==> src/rtl/div_unit.sv <==
`default_nettype none
// =============================================================================
// div_unit : sequential signed restoring divider (quotient->Lo, remainder->Hi)
// Revision  : 1.0
// =============================================================================
module div_unit #(
  parameter int WIDTH = 32
) (
  input  logic             clock,
  input  logic             reset,
  input  logic             start,
  input  logic [WIDTH-1:0] DivA,
  input  logic [WIDTH-1:0] DivB,
  output logic             busy,
  output logic             done,
  output logic             div_zero,
  output logic [WIDTH-1:0] Hi,
  output logic [WIDTH-1:0] Lo
);

  localparam int CW = $clog2(WIDTH + 1);

  typedef enum logic [1:0] {
    S_IDLE = 2'd0,
    S_RUN  = 2'd1,
    S_FIX  = 2'd2
  } state_t;

  state_t           state_q, state_d;
  logic [WIDTH-1:0] rem_q, rem_d;
  logic [WIDTH-1:0] dvd_q, dvd_d;
  logic [WIDTH-1:0] dvs_q, dvs_d;
  logic [WIDTH-1:0] hi_q, hi_d;
  logic [WIDTH-1:0] lo_q, lo_d;
  logic [CW-1:0]    cnt_q, cnt_d;
  logic             sgnq_q, sgnq_d;
  logic             sgnr_q, sgnr_d;
  logic             done_q, done_d;
  logic             dz_q, dz_d;

  logic [WIDTH:0]   shifted;
  logic [WIDTH:0]   trial;

  always_comb begin
    state_d = state_q;
    rem_d   = rem_q;
    dvd_d   = dvd_q;
    dvs_d   = dvs_q;
    hi_d    = hi_q;
    lo_d    = lo_q;
    cnt_d   = cnt_q;
    sgnq_d  = sgnq_q;
    sgnr_d  = sgnr_q;
    done_d  = 1'b0;
    dz_d    = 1'b0;
    // Partial remainder is WIDTH+1 bits only transiently; once restored it fits WIDTH.
    shifted = {rem_q, dvd_q[WIDTH-1]};
    trial   = shifted - {1'b0, dvs_q};

    case (state_q)
      S_IDLE: begin
        if (start) begin
          if (DivB == '0) begin
            dz_d = 1'b1;
          end else begin
            sgnq_d  = DivA[WIDTH-1] ^ DivB[WIDTH-1];
            sgnr_d  = DivA[WIDTH-1];
            dvd_d   = DivA[WIDTH-1] ? -DivA : DivA;
            dvs_d   = DivB[WIDTH-1] ? -DivB : DivB;
            rem_d   = '0;
            cnt_d   = CW'(WIDTH);
            state_d = S_RUN;
          end
        end
      end
      S_RUN: begin
        if (!trial[WIDTH]) begin
          rem_d = trial[WIDTH-1:0];
          dvd_d = {dvd_q[WIDTH-2:0], 1'b1};
        end else begin
          rem_d = shifted[WIDTH-1:0];
          dvd_d = {dvd_q[WIDTH-2:0], 1'b0};
        end
        cnt_d = cnt_q - CW'(1);
        if (cnt_q == CW'(1)) state_d = S_FIX;
      end
      S_FIX: begin
        lo_d    = sgnq_q ? -dvd_q : dvd_q;
        hi_d    = sgnr_q ? -rem_q : rem_q;
        done_d  = 1'b1;
        state_d = S_IDLE;
      end
      default: state_d = S_IDLE;
    endcase
  end

  always_ff @(posedge clock) begin
    if (reset) begin
      state_q <= S_IDLE;
      rem_q   <= '0;
      dvd_q   <= '0;
      dvs_q   <= '0;
      hi_q    <= '0;
      lo_q    <= '0;
      cnt_q   <= '0;
      sgnq_q  <= 1'b0;
      sgnr_q  <= 1'b0;
      done_q  <= 1'b0;
      dz_q    <= 1'b0;
    end else begin
      state_q <= state_d;
      rem_q   <= rem_d;
      dvd_q   <= dvd_d;
      dvs_q   <= dvs_d;
      hi_q    <= hi_d;
      lo_q    <= lo_d;
      cnt_q   <= cnt_d;
      sgnq_q  <= sgnq_d;
      sgnr_q  <= sgnr_d;
      done_q  <= done_d;
      dz_q    <= dz_d;
    end
  end

  assign busy     = (state_q != S_IDLE);
  assign done     = done_q;
  assign div_zero = dz_q;
  assign Hi       = hi_q;
  assign Lo       = lo_q;

endmodule
`default_nettype wire
==> config.mk <==
export PLATFORM = ihp-sg13g2
export DESIGN_NAME = div_unit
export DESIGN_NICKNAME = d
export VERILOG_FILES = /design/src/rtl/div_unit.sv
export SDC_FILE = /design/constraint.sdc
export NUM_CORES = 1
export LEC_CHECK = 0
export BUFFER_PORTS_ARGS = -buffer_cell sg13g2_buf_2
export CAP_MARGIN = 20
export CORE_MARGIN = 20
export CORE_UTILIZATION = 35
export CTS_CLUSTER_DIAMETER = 120
export DETAILED_ROUTE_END_ITERATION = 8
export GPL_TIMING_DRIVEN = 1
export PLACE_DENSITY = 0.63
export SYNTH_ARGS = -nofsm -noshare
export SYNTH_HDL_FRONTEND = slang
export SYNTH_SLANG_ARGS = --single-unit
==> constraint.sdc <==
create_clock -name clock -period 3.85 [get_ports clock]
set_input_delay 0.77 -clock clock [delete_from_list [all_inputs] [get_ports clock]]
set_output_delay 0.77 -clock clock [all_outputs]
set_load 0.005 [all_outputs]
==> run_results.csv, run 1 <==
group,metric,value,unit
logic_synthesis,syn_avg_cell_area,13.3,um^2
setup_path,max_stage_delay,0.35,ns
placed_design,post-place-cells,2005,
clock_tree,cts.clk_slew.worst_paths,0.03,ns
power_and_ir_drop,power_density,189,nW/um^2
worst_hold_path,min_path_type,"flip-flop to flip-flop",
placed_design,place_ws,0.455,ns
logic_synthesis,syn_inst,1782,
logic_synthesis,ys.warnings.count,1,
clock_tree,cts_buffer_depth,3,
floorplanning,io_pins,134,
placed_design,place_hpwl,43600,um
status,outcome,"complete, but fails checks",
clock_tree,cts_tree,"done",
setup_path,reg2reg_from,"dvd_q[31]$_SDFFE_PP0P_",
floorplanning,die_area,90300,um^2
logic_synthesis,ys_seq_elements,172,
timing,hold_viol_final,0,
logic_synthesis,synth_top_area_cell,"dfrbpq_1",
grt,groute.usage.overall,0.0779,
setup_path,r2r-end,"rem_q[9]$_SDFFE_PP0P_",
routing,vias,12400,
grt,grt_max_degree,17,
timing,drv_fanout,1,
routing,routed_wl,54000,um
floorplanning,rows,68,
logic_synthesis,ys_top_cells_by_count,"287 x nor2_1, 172 x dfrbpq_1, 156 x buf_1",
layout,final_util,0.400,
setup_path,path_max_fanout,8,
timing,worst_slack,0.720,ns
routing,dr.pass1.iters,5,
setup_path,critical_path_required,4.12,ns
routing,postRouteAntennaNets,0,
setup_path,cp-end-kind,"flip-flop",
setup_path,cp.arrival,3.40,ns
timing,period_minus_slack,3.13,ns
floorplanning,coreArea,66900,um^2
routing,drt_iter0_markers,700,
timing,worstMarginPinSlew,0.467,ns
floorplanning,nWellTaps,0,
grt,overflow,0,
logic_synthesis,synth_flop_cell,"dfrbpq_1",
grt,antenna_found_initial,0,
floorplanning,fp.dieH,301,um
clock_tree,numClockSinks,172,
status,violations,"fanout limit",
routing,wl_per_cell,26.2,um
clock_tree,htree_levels,5,
timing,slew_headroom,0.814,
clock_tree,holdBufCountCts,0,
power_and_ir_drop,p_leak,2610,nW
logic_synthesis,synthTopCellsByArea,"dfrbpq_1 35%, nor2_1 8.8%, xnor2_1 6.6%",
layout,drive_above_1_share,0.101,
setup_path,r2r_cells,13,
timing,fin_crit_sh,0.813,
clock_tree,clkLatencyLatePin,0.38,ns
layout,layout.cells.non_filler,2066,
timing,finalSetupViolations,0,
clock_tree,cts_root_buffer,"buf_8",
timing,rsz0062_at_grt,"no",
timing,drv_slew,0,
grt,grt_pass1_vias,12500,
layout,diodes,0,
power_and_ir_drop,irDropWorstVdd,10.0,mV
logic_synthesis,yosysMostFrequentCell,"nor2_1",
logic_synthesis,synth-xor-area-share,0.0929,
logic_synthesis,synth_compound_area_frac,0.133,
flow_run,cap_violations,0,
logic_synthesis,synthesis.area,23800,um^2
setup_path,crit_chain,"nor2b_2 > a221oi_1 > nor4_2 > or4_1 > a21oi_2 > nor4_2 > nor4_2 > a221oi_1 > nor4_2 > xnor2_1 > buf_1 > mux2_1 > a21o_1",
logic_synthesis,synthSimpleGateAreaFrac,0.305,
routing,drt-vias-per-instance,5.99,
timing,fmax,319,MHz
setup_path,start_kind,"flip-flop",
placed_design,io_buffers,133,
layout,area_growth,12.7,%
setup_path,cpMostUsedCell,"nor4_2",
setup_path,crit_slowest_cell,"xnor2_1",
layout,fill_cells,4294,
routing,drc,0,
floorplanning,die_x,301,um
setup_path,r2r_setup_slack,0.72,ns
timing,skew,0.00931,ns
timing,finalSetupTns,0,ns
routing,wl_metal4,1480,um
setup_path,path_class,"flip-flop to flip-flop",
clock_tree,cts_setup_buffers,0,
clock_tree,cts_resized,0,
power_and_ir_drop,total_power,5.07,mW
floorplanning,start_util,0.355,
routing,top_layer_used,"Metal5",
logic_synthesis,synth_comb_area_leader,"simple AND/OR/NAND/NOR gates",
routing,drt-metal2-wl,25600,um
logic_synthesis,yosys.cell_types.count,38,
layout,fin_nets,2123,
setup_path,startpoint,"dvd_q[31]$_SDFFE_PP0P_",
logic_synthesis,ys_seq_area_frac,0.355,
placed_design,routabilityCongestion,0.536,
routing,wl_metal3,27000,um
logic_synthesis,muxShareOfSynthArea,0.0107,
clock_tree,cts_inserted_buffers,49,
setup_path,endpoint,"rem_q[9]$_SDFFE_PP0P_",
grt,grt_pass1_wl,82900,um
logic_synthesis,synth.top_cell.area_share,0.355,
## state kept, by name (all words and copies together) (netlist names)
register / count
Hi: 32
Lo: 32
cnt_q: 6
div_zero: 1
done: 1
dvd_q: 32
dvs_q: 32
rem_q: 32
sgnq_q: 1
sgnr_q: 1
state_q: 2
## final cells by class
| type | count | area (um^2) | share of cell area |
|---|---|---|---|
| multi-input combinational | 1315 | 12900 | 0.481 |
| sequential | 172 | 8430 | 0.315 |
| timing repair buffer | 281 | 2290 | 0.0857 |
| clock buffer | 49 | 1500 | 0.0562 |
| tie | 172 | 1250 | 0.0466 |
| inverter | 65 | 356 | 0.0133 |
| clock inverter | 12 | 65.3 | 0.00244 |
## cells by family after synthesis
group | after synthesis
multiplexers | 14
XOR/XNOR | 152
AO/OA/AOI/OAI | 322
buffers and inverters | 294
AND/OR/NAND/NOR | 827
other | 1
flip-flops | 172
## worst max-delay path: cells and delay by family (launching register included)
kind	cells	cell delay, ns
and+or+nand+nor	6	1.12
AOI/OAI and AO/OA	4	0.69
xor gates and xnor gates	1	0.35
buffers and inverters	1	0.31
DFF	1	0.30
muxes	1	0.22
## metrics by stage
step	instance area, um^2	hold slack (ns)
floorplan	25000	0.270
global placement	25200	0.275
detailed placement	25200	0.293
CTS	26800	0.301
global route	26800	0.318
finish	26800	0.297
## worst min-delay path by stage
| stage | endpoint | cells after the start | startpoint |
|---|---|---|---|
| detailed placement | Hi[27]$_SDFFE_PP0P_ | 2 | Hi[27]$_SDFFE_PP0P_ |
| CTS | Hi[27]$_SDFFE_PP0P_ | 2 | Hi[27]$_SDFFE_PP0P_ |
| global route | Hi[27]$_SDFFE_PP0P_ | 2 | Hi[27]$_SDFFE_PP0P_ |
| global placement | Lo[31]$_SDFFE_PP0P_ | 2 | Lo[31]$_SDFFE_PP0P_ |
| finish | Hi[27]$_SDFFE_PP0P_ | 2 | Hi[27]$_SDFFE_PP0P_ |
| floorplan | Lo[31]$_SDFFE_PP0P_ | 2 | Lo[31]$_SDFFE_PP0P_ |
## report_power, final
part / switching (mW) / internal, mW
registers: 0.0663 / 2.51
logic: 0.374 / 0.243
clock network: 0.629 / 1.24
## metal layers
layer | GRT usage | up-vias
Metal1 | - | 6465
Metal3 | 0.141 | 278
Metal2 | 0.173 | 5640
Metal5 | 0 | -
Metal4 | 0.00110 | 2
## placed cells by master (no fill, tap or decap), drive strengths merged
cell type | netlist | routed
a21o | 7 | 7
a21oi | 131 | 131
a221oi | 18 | 18
a22oi | 54 | 54
and2 | 18 | 18
and3 | 4 | 4
and4 | 7 | 7
buf | 229 | 330
dfrbpq | 172 | 172
inv | 65 | 77
mux2 | 14 | 14
nand2 | 135 | 135
nand2b | 59 | 59
nand3 | 32 | 32
nand3b | 8 | 8
nand4 | 46 | 46
nor2 | 288 | 288
nor2b | 35 | 35
nor3 | 89 | 89
nor4 | 55 | 55
o21ai | 112 | 112
or2 | 28 | 28
or3 | 9 | 9
or4 | 14 | 14
tiehi | 1 | 172
xnor2 | 108 | 108
xor2 | 44 | 44
Note: power is estimated with default switching activity, not from simulation.
==> run 2: changes to the inputs <==
--- a/config.mk
+++ b/config.mk
@@ -5,6 +5,7 @@
 export SDC_FILE = /design/constraint.sdc
 export NUM_CORES = 1
 export LEC_CHECK = 0
+export ABC_AREA = 1
 export BUFFER_PORTS_ARGS = -buffer_cell sg13g2_buf_2
 export CAP_MARGIN = 20
 export CORE_MARGIN = 20
==> constraint.sdc (replaced) <==
create_clock -name clock -period 3.1 [get_ports clock]
set_input_delay 0.62 -clock clock [delete_from_list [all_inputs] [get_ports clock]]
set_output_delay 0.62 -clock clock [all_outputs]
set_load 0.005 [all_outputs]
==> run 2 against run 1 <==
The run ends with fanout limit, setup timing unresolved. Worst hold slack gained 0.0013 ns. Area after synthesis decreased by 15%. Global-route usage up 0.37 points. Total power rose by 49%. Combinational power grew to 3.1 times the previous value. Clock power up 24%. Routed wire length fell by 7.7%. Cell count is 4.8% higher. Clock skew fell by 0.0028 ns. Non-clock buffer count up 300. Flip-flop and latch count is the same. Die area fell by 13%.
==> run_results.csv, run 2 <==
group,metric,value,unit
routing,drt_iter0_markers,582,
timing,drv_slew,0,
clock_tree,cts_buffer_depth,3,
grt,grt_pass1_wl,75400,um
floorplanning,fp.dieH,281,um
setup_path,start_kind,"input pin",
clock_tree,numClockSinks,172,
floorplanning,io_pins,134,
timing,drv_fanout,1,
timing,period_minus_slack,3.54,ns
worst_hold_path,min_path_type,"flip-flop to flip-flop",
grt,top_usage_layer,"Metal2",
worst_hold_path,min_from,"dvd_q[1]$_SDFFE_PP0P_",
floorplanning,die_area,78800,um^2
logic_synthesis,synth-xor-area-share,0.0938,
layout,drive_above_1_share,0.201,
routing,dr.pass1.iters,5,
placed_design,post-place-cells,1900,
worst_hold_path,min_path_cells,2,
setup_path,cpMostUsedCell,"nor2_2",
setup_path,max_stage_delay,0.18,ns
logic_synthesis,ys_seq_elements,172,
clock_tree,cts_inserted_buffers,49,
layout,diodes,0,
floorplanning,rows,62,
grt,grt_pass1_vias,11600,
power_and_ir_drop,irDropWorstVdd,9.27,mV
grt,grt_max_degree,17,
floorplanning,die_x,281,um
status,outcome,"complete, but fails checks",
clock_tree,cts_tree,"done",
routing,drt-vias-per-instance,5.44,
placed_design,io_buffers,133,
clock_tree,cts_root_buffer,"buf_8",
setup_path,cp-end-kind,"flip-flop",
floorplanning,nWellTaps,0,
timing,fin_crit_sh,1.14,
worst_hold_path,min_to,"dvd_q[1]$_SDFFE_PP0P_",
setup_path,startpoint,"DivB[2]",
routing,routed_wl,49900,um
setup_path,path_max_fanout,8,
timing,fmax,282,MHz
timing,worst_slack,-0.443,ns
logic_synthesis,synth.top_cell.area_share,0.416,
logic_synthesis,synthTopCellsByArea,"dfrbpq_1 42%, a21oi_1 8.9%, nand2_1 8.2%",
floorplanning,start_util,0.360,
timing,whs,0.298,ns
logic_synthesis,synthSimpleGateAreaFrac,0.214,
setup_path,path_class,"input pin to flip-flop",
grt,antenna_found_initial,0,
placed_design,place_hpwl,35700,um
layout,area_growth,39.3,%
placed_design,routabilityCongestion,0.488,
routing,vias,11800,
setup_path,r2r_cells,41,
layout,layout.cells.non_filler,2166,
status,violations,"fanout limit, setup timing",
clock_tree,htree_levels,5,
setup_path,r2r-end,"rem_q[12]$_SDFFE_PP0P_",
logic_synthesis,ys_top_cells_by_count,"229 x nand2_1, 198 x a21oi_1, 172 x dfrbpq_1",
logic_synthesis,synthesis.area,20300,um^2
logic_synthesis,syn_avg_cell_area,14.0,um^2
routing,postRouteAntennaNets,0,
setup_path,cp_top_family,"simple AND/OR/NAND/NOR gates",
logic_synthesis,ys.warnings.count,1,
setup_path,critical_path_required,3.35,ns
logic_synthesis,synth_flop_cell,"dfrbpq_1",
timing,skew,0.00656,ns
logic_synthesis,muxShareOfSynthArea,0,
setup_path,cp.arrival,3.80,ns
grt,grtUsagemetal3,0.121,
layout,fill_cells,3323,
logic_synthesis,yosysMostFrequentCell,"nand2_1",
placed_design,place_ws,-0.524,ns
layout,layout_common_cells,"394 x buf_1, 174 x nand2_1, 172 x tiehi, 166 x dfrbpq_1, 166 x a21oi_1",
logic_synthesis,synth_top_area_cell,"dfrbpq_1",
timing,hold_viol_final,0,
clock_tree,cts.clk_slew.worst_paths,0.03,ns
layout,layout_commonest_cell,"buf_1",
layout,final_util,0.501,
timing,rsz0062_at_grt,"yes",
grt,overflow,0,
floorplanning,coreArea,56400,um^2
setup_path,reg2reg_from,"rem_q[0]$_SDFFE_PP0P_",
setup_path,cp.buffers_inverters,11,
flow_run,cap_violations,0,
timing,worstMarginPinSlew,0.431,ns
grt,metal4_usage,0.00715,
routing,drc,0,
power_and_ir_drop,p_leak,1930,nW
setup_path,r2r_setup_slack,-0.24,ns
layout,fin_nets,2223,
logic_synthesis,yosys.cell_types.count,33,
clock_tree,clkLatencyLatePin,0.38,ns
power_and_ir_drop,power_density,267,nW/um^2
grt,grt_use_metal2,0.208,
logic_synthesis,ys_seq_area_frac,0.416,
logic_synthesis,synth_comb_area_leader,"simple AND/OR/NAND/NOR gates",
timing,slew_headroom,0.828,
grt,groute.usage.overall,0.0816,
timing,finalSetupViolations,106,
setup_path,crit_slowest_cell,"nor4_2",
routing,wl_per_cell,23.0,um
logic_synthesis,syn_inst,1445,
logic_synthesis,synth_compound_area_frac,0.193,
run 2: area by class of cell:
type                    count  area [um^2]  share of cell area
multi-input cells        1058        10600               0.376
flip-flops and latches    172         8440               0.299
repair buffers            581         5560               0.197
clock buffers              49         1500              0.0533
tie cells                 172         1250              0.0442
inverters                 122          798              0.0283
clock inverters            12         65.3             0.00231
run 2: worst max-delay path by stage:
stage,endpoint,cells after the start,slack [ns]
floorplan,rem_q[19]$_SDFFE_PP0P_,32,-0.07
global placement,dvd_q[5]$_SDFFE_PP0P_,34,-0.41
detailed placement,rem_q[19]$_SDFFE_PP0P_,33,-0.52
CTS,dvd_q[21]$_SDFFE_PP0P_,34,-0.05
global route,dvd_q[21]$_SDFFE_PP0P_,37,-0.61
finish,dvd_q[22]$_SDFFE_PP0P_,37,-0.44
run 2: kinds of logic after synthesis:
| group | count (synthesis) |
|---|---|
| xor gates and xnor gates | 131 |
| DFF | 172 |
| buffers and inverters | 214 |
| other | 1 |
| and+or+nand+nor | 516 |
| AOI/OAI and AO/OA | 411 |
run 2: metal layers:
metal   routed length [um]  up-vias  share of wire
Metal2               27400     5239           0.55
Metal5                   0        -              0
Metal1                   -     6204              -
Metal4                2780        0          0.056
Metal3               19800      346           0.40
run 2: worst reg2reg max path: cells and delay by family, from the launching register on:
family	cells	stage delay, ns
buf+inv	24	1.58
simple gates	12	0.96
compound gates	4	0.36
flops	1	0.20
xor+xnor	1	0.10
run 2: timing repair:
item | 4_1_cts | 5_1_grt
endpoints found under the setup margin | 70 | 119
pin swaps | 12 | 85
setup buffers | 175 | 54
gates cloned | 0 | 0
hold buffers | 0 | 0
resized for setup | 29 | 168
run 2: power breakdown:
part           internal [mW]  switching, mW
clock network           1.54          0.778
registers               3.19          0.110
logic                  0.902           1.01
total                   5.64           1.89
run 2: per-stage QoR:
stage / setup TNS (ns) / power [mW] / instance area, um^2
after floorplan: -3.31 / 4.31 / 21600
after global placement: -36.44 / 4.74 / 23800
after detailed placement: -45.24 / 4.77 / 23800
after CTS: -0.359 / 7.24 / 26800
after global routing: -59.73 / 7.87 / 28200
final: -41.01 / 7.53 / 28200
==> run 3: changes to the inputs <==
--- a/config.mk
+++ b/config.mk
@@ -12,7 +12,7 @@
 export CORE_UTILIZATION = 35
 export CTS_CLUSTER_DIAMETER = 120
 export DETAILED_ROUTE_END_ITERATION = 8
-export GPL_TIMING_DRIVEN = 1
+export MAX_ROUTING_LAYER = Metal4
 export PLACE_DENSITY = 0.63
 export SYNTH_ARGS = -nofsm -noshare
 export SYNTH_HDL_FRONTEND = slang
==> run 3 against run 2 <==
The flow still finishes with violations (fanout limit, setup timing). Maximum frequency is 0.58% lower. Total power is 1.0% lower. Worst setup slack worse by 0.021 ns. Via count is 0.36% lower. Core utilization is 0.95 points lower. Combinational power is 4% lower. Highest routed layer unchanged. Clock skew is 0.0067 ns higher.
==> run_results.csv, run 3 (synthesis gave the netlist of run 2 again) <==
group,metric,value,unit
status,outcome,"complete, but fails checks",
status,violations,"fanout limit, setup timing",
timing,period_minus_slack,3.56,ns
routing,drt-vias-per-instance,5.44,
floorplanning,rows,62,
clock_tree,holdBufCountCts,0,
placed_design,place_hpwl,35700,um
timing,drv_fanout,1,
routing,postRouteAntennaNets,0,
clock_tree,numClockSinks,172,
timing,skew,0.0132,ns
clock_tree,cts_buffer_depth,3,
clock_tree,htree_levels,5,
setup_path,max_stage_delay,0.17,ns
power_and_ir_drop,sw_frac_of_total,0.251,
routing,drc,0,
timing,rsz0062_at_grt,"yes",
timing,finalSetupTns,-40.99,ns
timing,slew_headroom,0.822,
layout,fin_nets,2216,
grt,grt_max_degree,17,
clock_tree,clkLatencyLatePin,0.38,ns
grt,grt_pass1_wl,75600,um
layout,layout_commonest_cell,"buf_1",
layout,final_util,0.492,
setup_path,crit_slowest_cell,"nor4_2",
setup_path,start_kind,"input pin",
timing,finalSetupViolations,107,
layout,layout.cells.non_filler,2159,
layout,diodes,0,
power_and_ir_drop,power_frac_seq,0.442,
floorplanning,fp.dieH,281,um
grt,groute.usage.overall,0.113,
placed_design,place_ws,-0.524,ns
clock_tree,cts_root_buffer,"buf_8",
routing,routed_wl,49600,um
routing,vias,11700,
power_and_ir_drop,p_int,5.58,mW
floorplanning,die_area,78800,um^2
placed_design,post-place-cells,1900,
setup_path,reg2reg_from,"dvs_q[1]$_SDFFE_PP0P_",
power_and_ir_drop,clockPowerShare,0.312,
floorplanning,coreArea,56400,um^2
timing,hold_viol_final,0,
routing,drt-metal2-wl,27000,um
setup_path,cpMostUsedCell,"nor2_2",
grt,grt_pass1_vias,11700,
power_and_ir_drop,p_leak,1940,nW
worst_hold_path,min_from,"dvd_q[1]$_SDFFE_PP0P_",
floorplanning,nWellTaps,0,
worst_hold_path,min_path_type,"flip-flop to flip-flop",
grt,overflow,0,
routing,drt_iter0_markers,628,
setup_path,critical_path_required,3.35,ns
routing,wl_metal3,19700,um
placed_design,io_buffers,133,
setup_path,cp-end-kind,"flip-flop",
power_and_ir_drop,p_sw,1.87,mW
timing,drv_slew,0,
setup_path,cp.arrival,3.82,ns
floorplanning,io_pins,134,
setup_path,path_class,"input pin to flip-flop",
layout,drive_above_1_share,0.196,
layout,area_growth,36.6,%
grt,antenna_found_initial,0,
timing,worst_slack,-0.464,ns
placed_design,routabilityCongestion,0.602,
power_and_ir_drop,power_density,269,nW/um^2
clock_tree,cts.clk_slew.worst_paths,0.03,ns
setup_path,path_max_fanout,8,
flow_run,cap_violations,0,
floorplanning,die_x,281,um
layout,layout_common_cells,"391 x buf_1, 175 x nand2_1, 172 x tiehi, 169 x a21oi_1, 167 x dfrbpq_1",
clock_tree,cts_inserted_buffers,49,
floorplanning,start_util,0.360,
routing,wl_per_cell,23.0,um
timing,fin_crit_sh,1.15,
clock_tree,cts_tree,"done",
setup_path,startpoint,"DivB[2]",
routing,dr.pass1.iters,5,
power_and_ir_drop,combPwrFrac,0.246,
power_and_ir_drop,irDropWorstVdd,8.97,mV
timing,fmax,281,MHz
timing,worstMarginPinSlew,0.447,ns
routing,wl_metal4,2870,um
-- run 3: final timing paths --
| kind | cells after the start | end | slack [ns] |
|---|---|---|---|
| min reg2reg | 2 | dvd_q[1]$_SDFFE_PP0P_ | 0.30 |
| max reg2reg | 45 | rem_q[4]$_SDFFE_PP0P_ | -0.31 |
| max | 38 | dvd_q[21]$_SDFFE_PP0P_ | -0.46 |
| min | 2 | dvd_q[1]$_SDFFE_PP0P_ | 0.30 |
-- run 3: area by class of cell --
| class | count | area, um^2 |
|---|---|---|
| fillers | 3371 | 28700 |
| flip-flops and latches | 172 | 8440 |
| clock inverters | 12 | 65.3 |
| inverters | 122 | 771 |
| clock buffers | 49 | 1500 |
| repair buffers | 574 | 5070 |
| tie cells | 172 | 1250 |
| multi-input cells | 1058 | 10600 |
-- run 3: through the flow --
| stage | hold WS, ns | total power [mW] | area [um^2] |
|---|---|---|---|
| after floorplan | 0.277 | 4.31 | 21600 |
| after global placement | 0.287 | 4.74 | 23800 |
| after detailed placement | 0.293 | 4.77 | 23800 |
| after CTS | 0.302 | 7.24 | 26800 |
| after global routing | 0.320 | 7.80 | 27700 |
| final | 0.298 | 7.46 | 27700 |
-- run 3: power groups by stage --
stage,combinational (mW),clock [mW],sequential (mW)
after floorplan,1.04,0,3.27
after global routing,2.02,2.46,3.31
after global placement,1.42,0,3.32
final,1.83,2.32,3.30
after CTS,1.60,2.35,3.29
after detailed placement,1.45,0,3.32
-- run 3: timing repair --
item | in CTS | in global routing
gates resized for setup | 29 | 131
pin swaps | 12 | 78
setup endpoints to repair | 70 | 119
setup buffers | 175 | 42
endpoints found under the hold margin | 0 | 0
-- run 3: routing by layer --
metal | global-route usage | vias up | share of wire
Metal1 | - | 6195 | -
Metal4 | 0.00798 | 0 | 0.058
Metal3 | 0.121 | 373 | 0.40
Metal5 | - | - | 0
Metal2 | 0.208 | 5178 | 0.54
-- run 3: critical path, delay by kind of cell --
family / cells / cell delay (ns)
AND/OR/NAND/NOR: 25 / 2.27
AO/OA/AOI/OAI: 1 / 0.06
buffers and inverters: 12 / 0.86
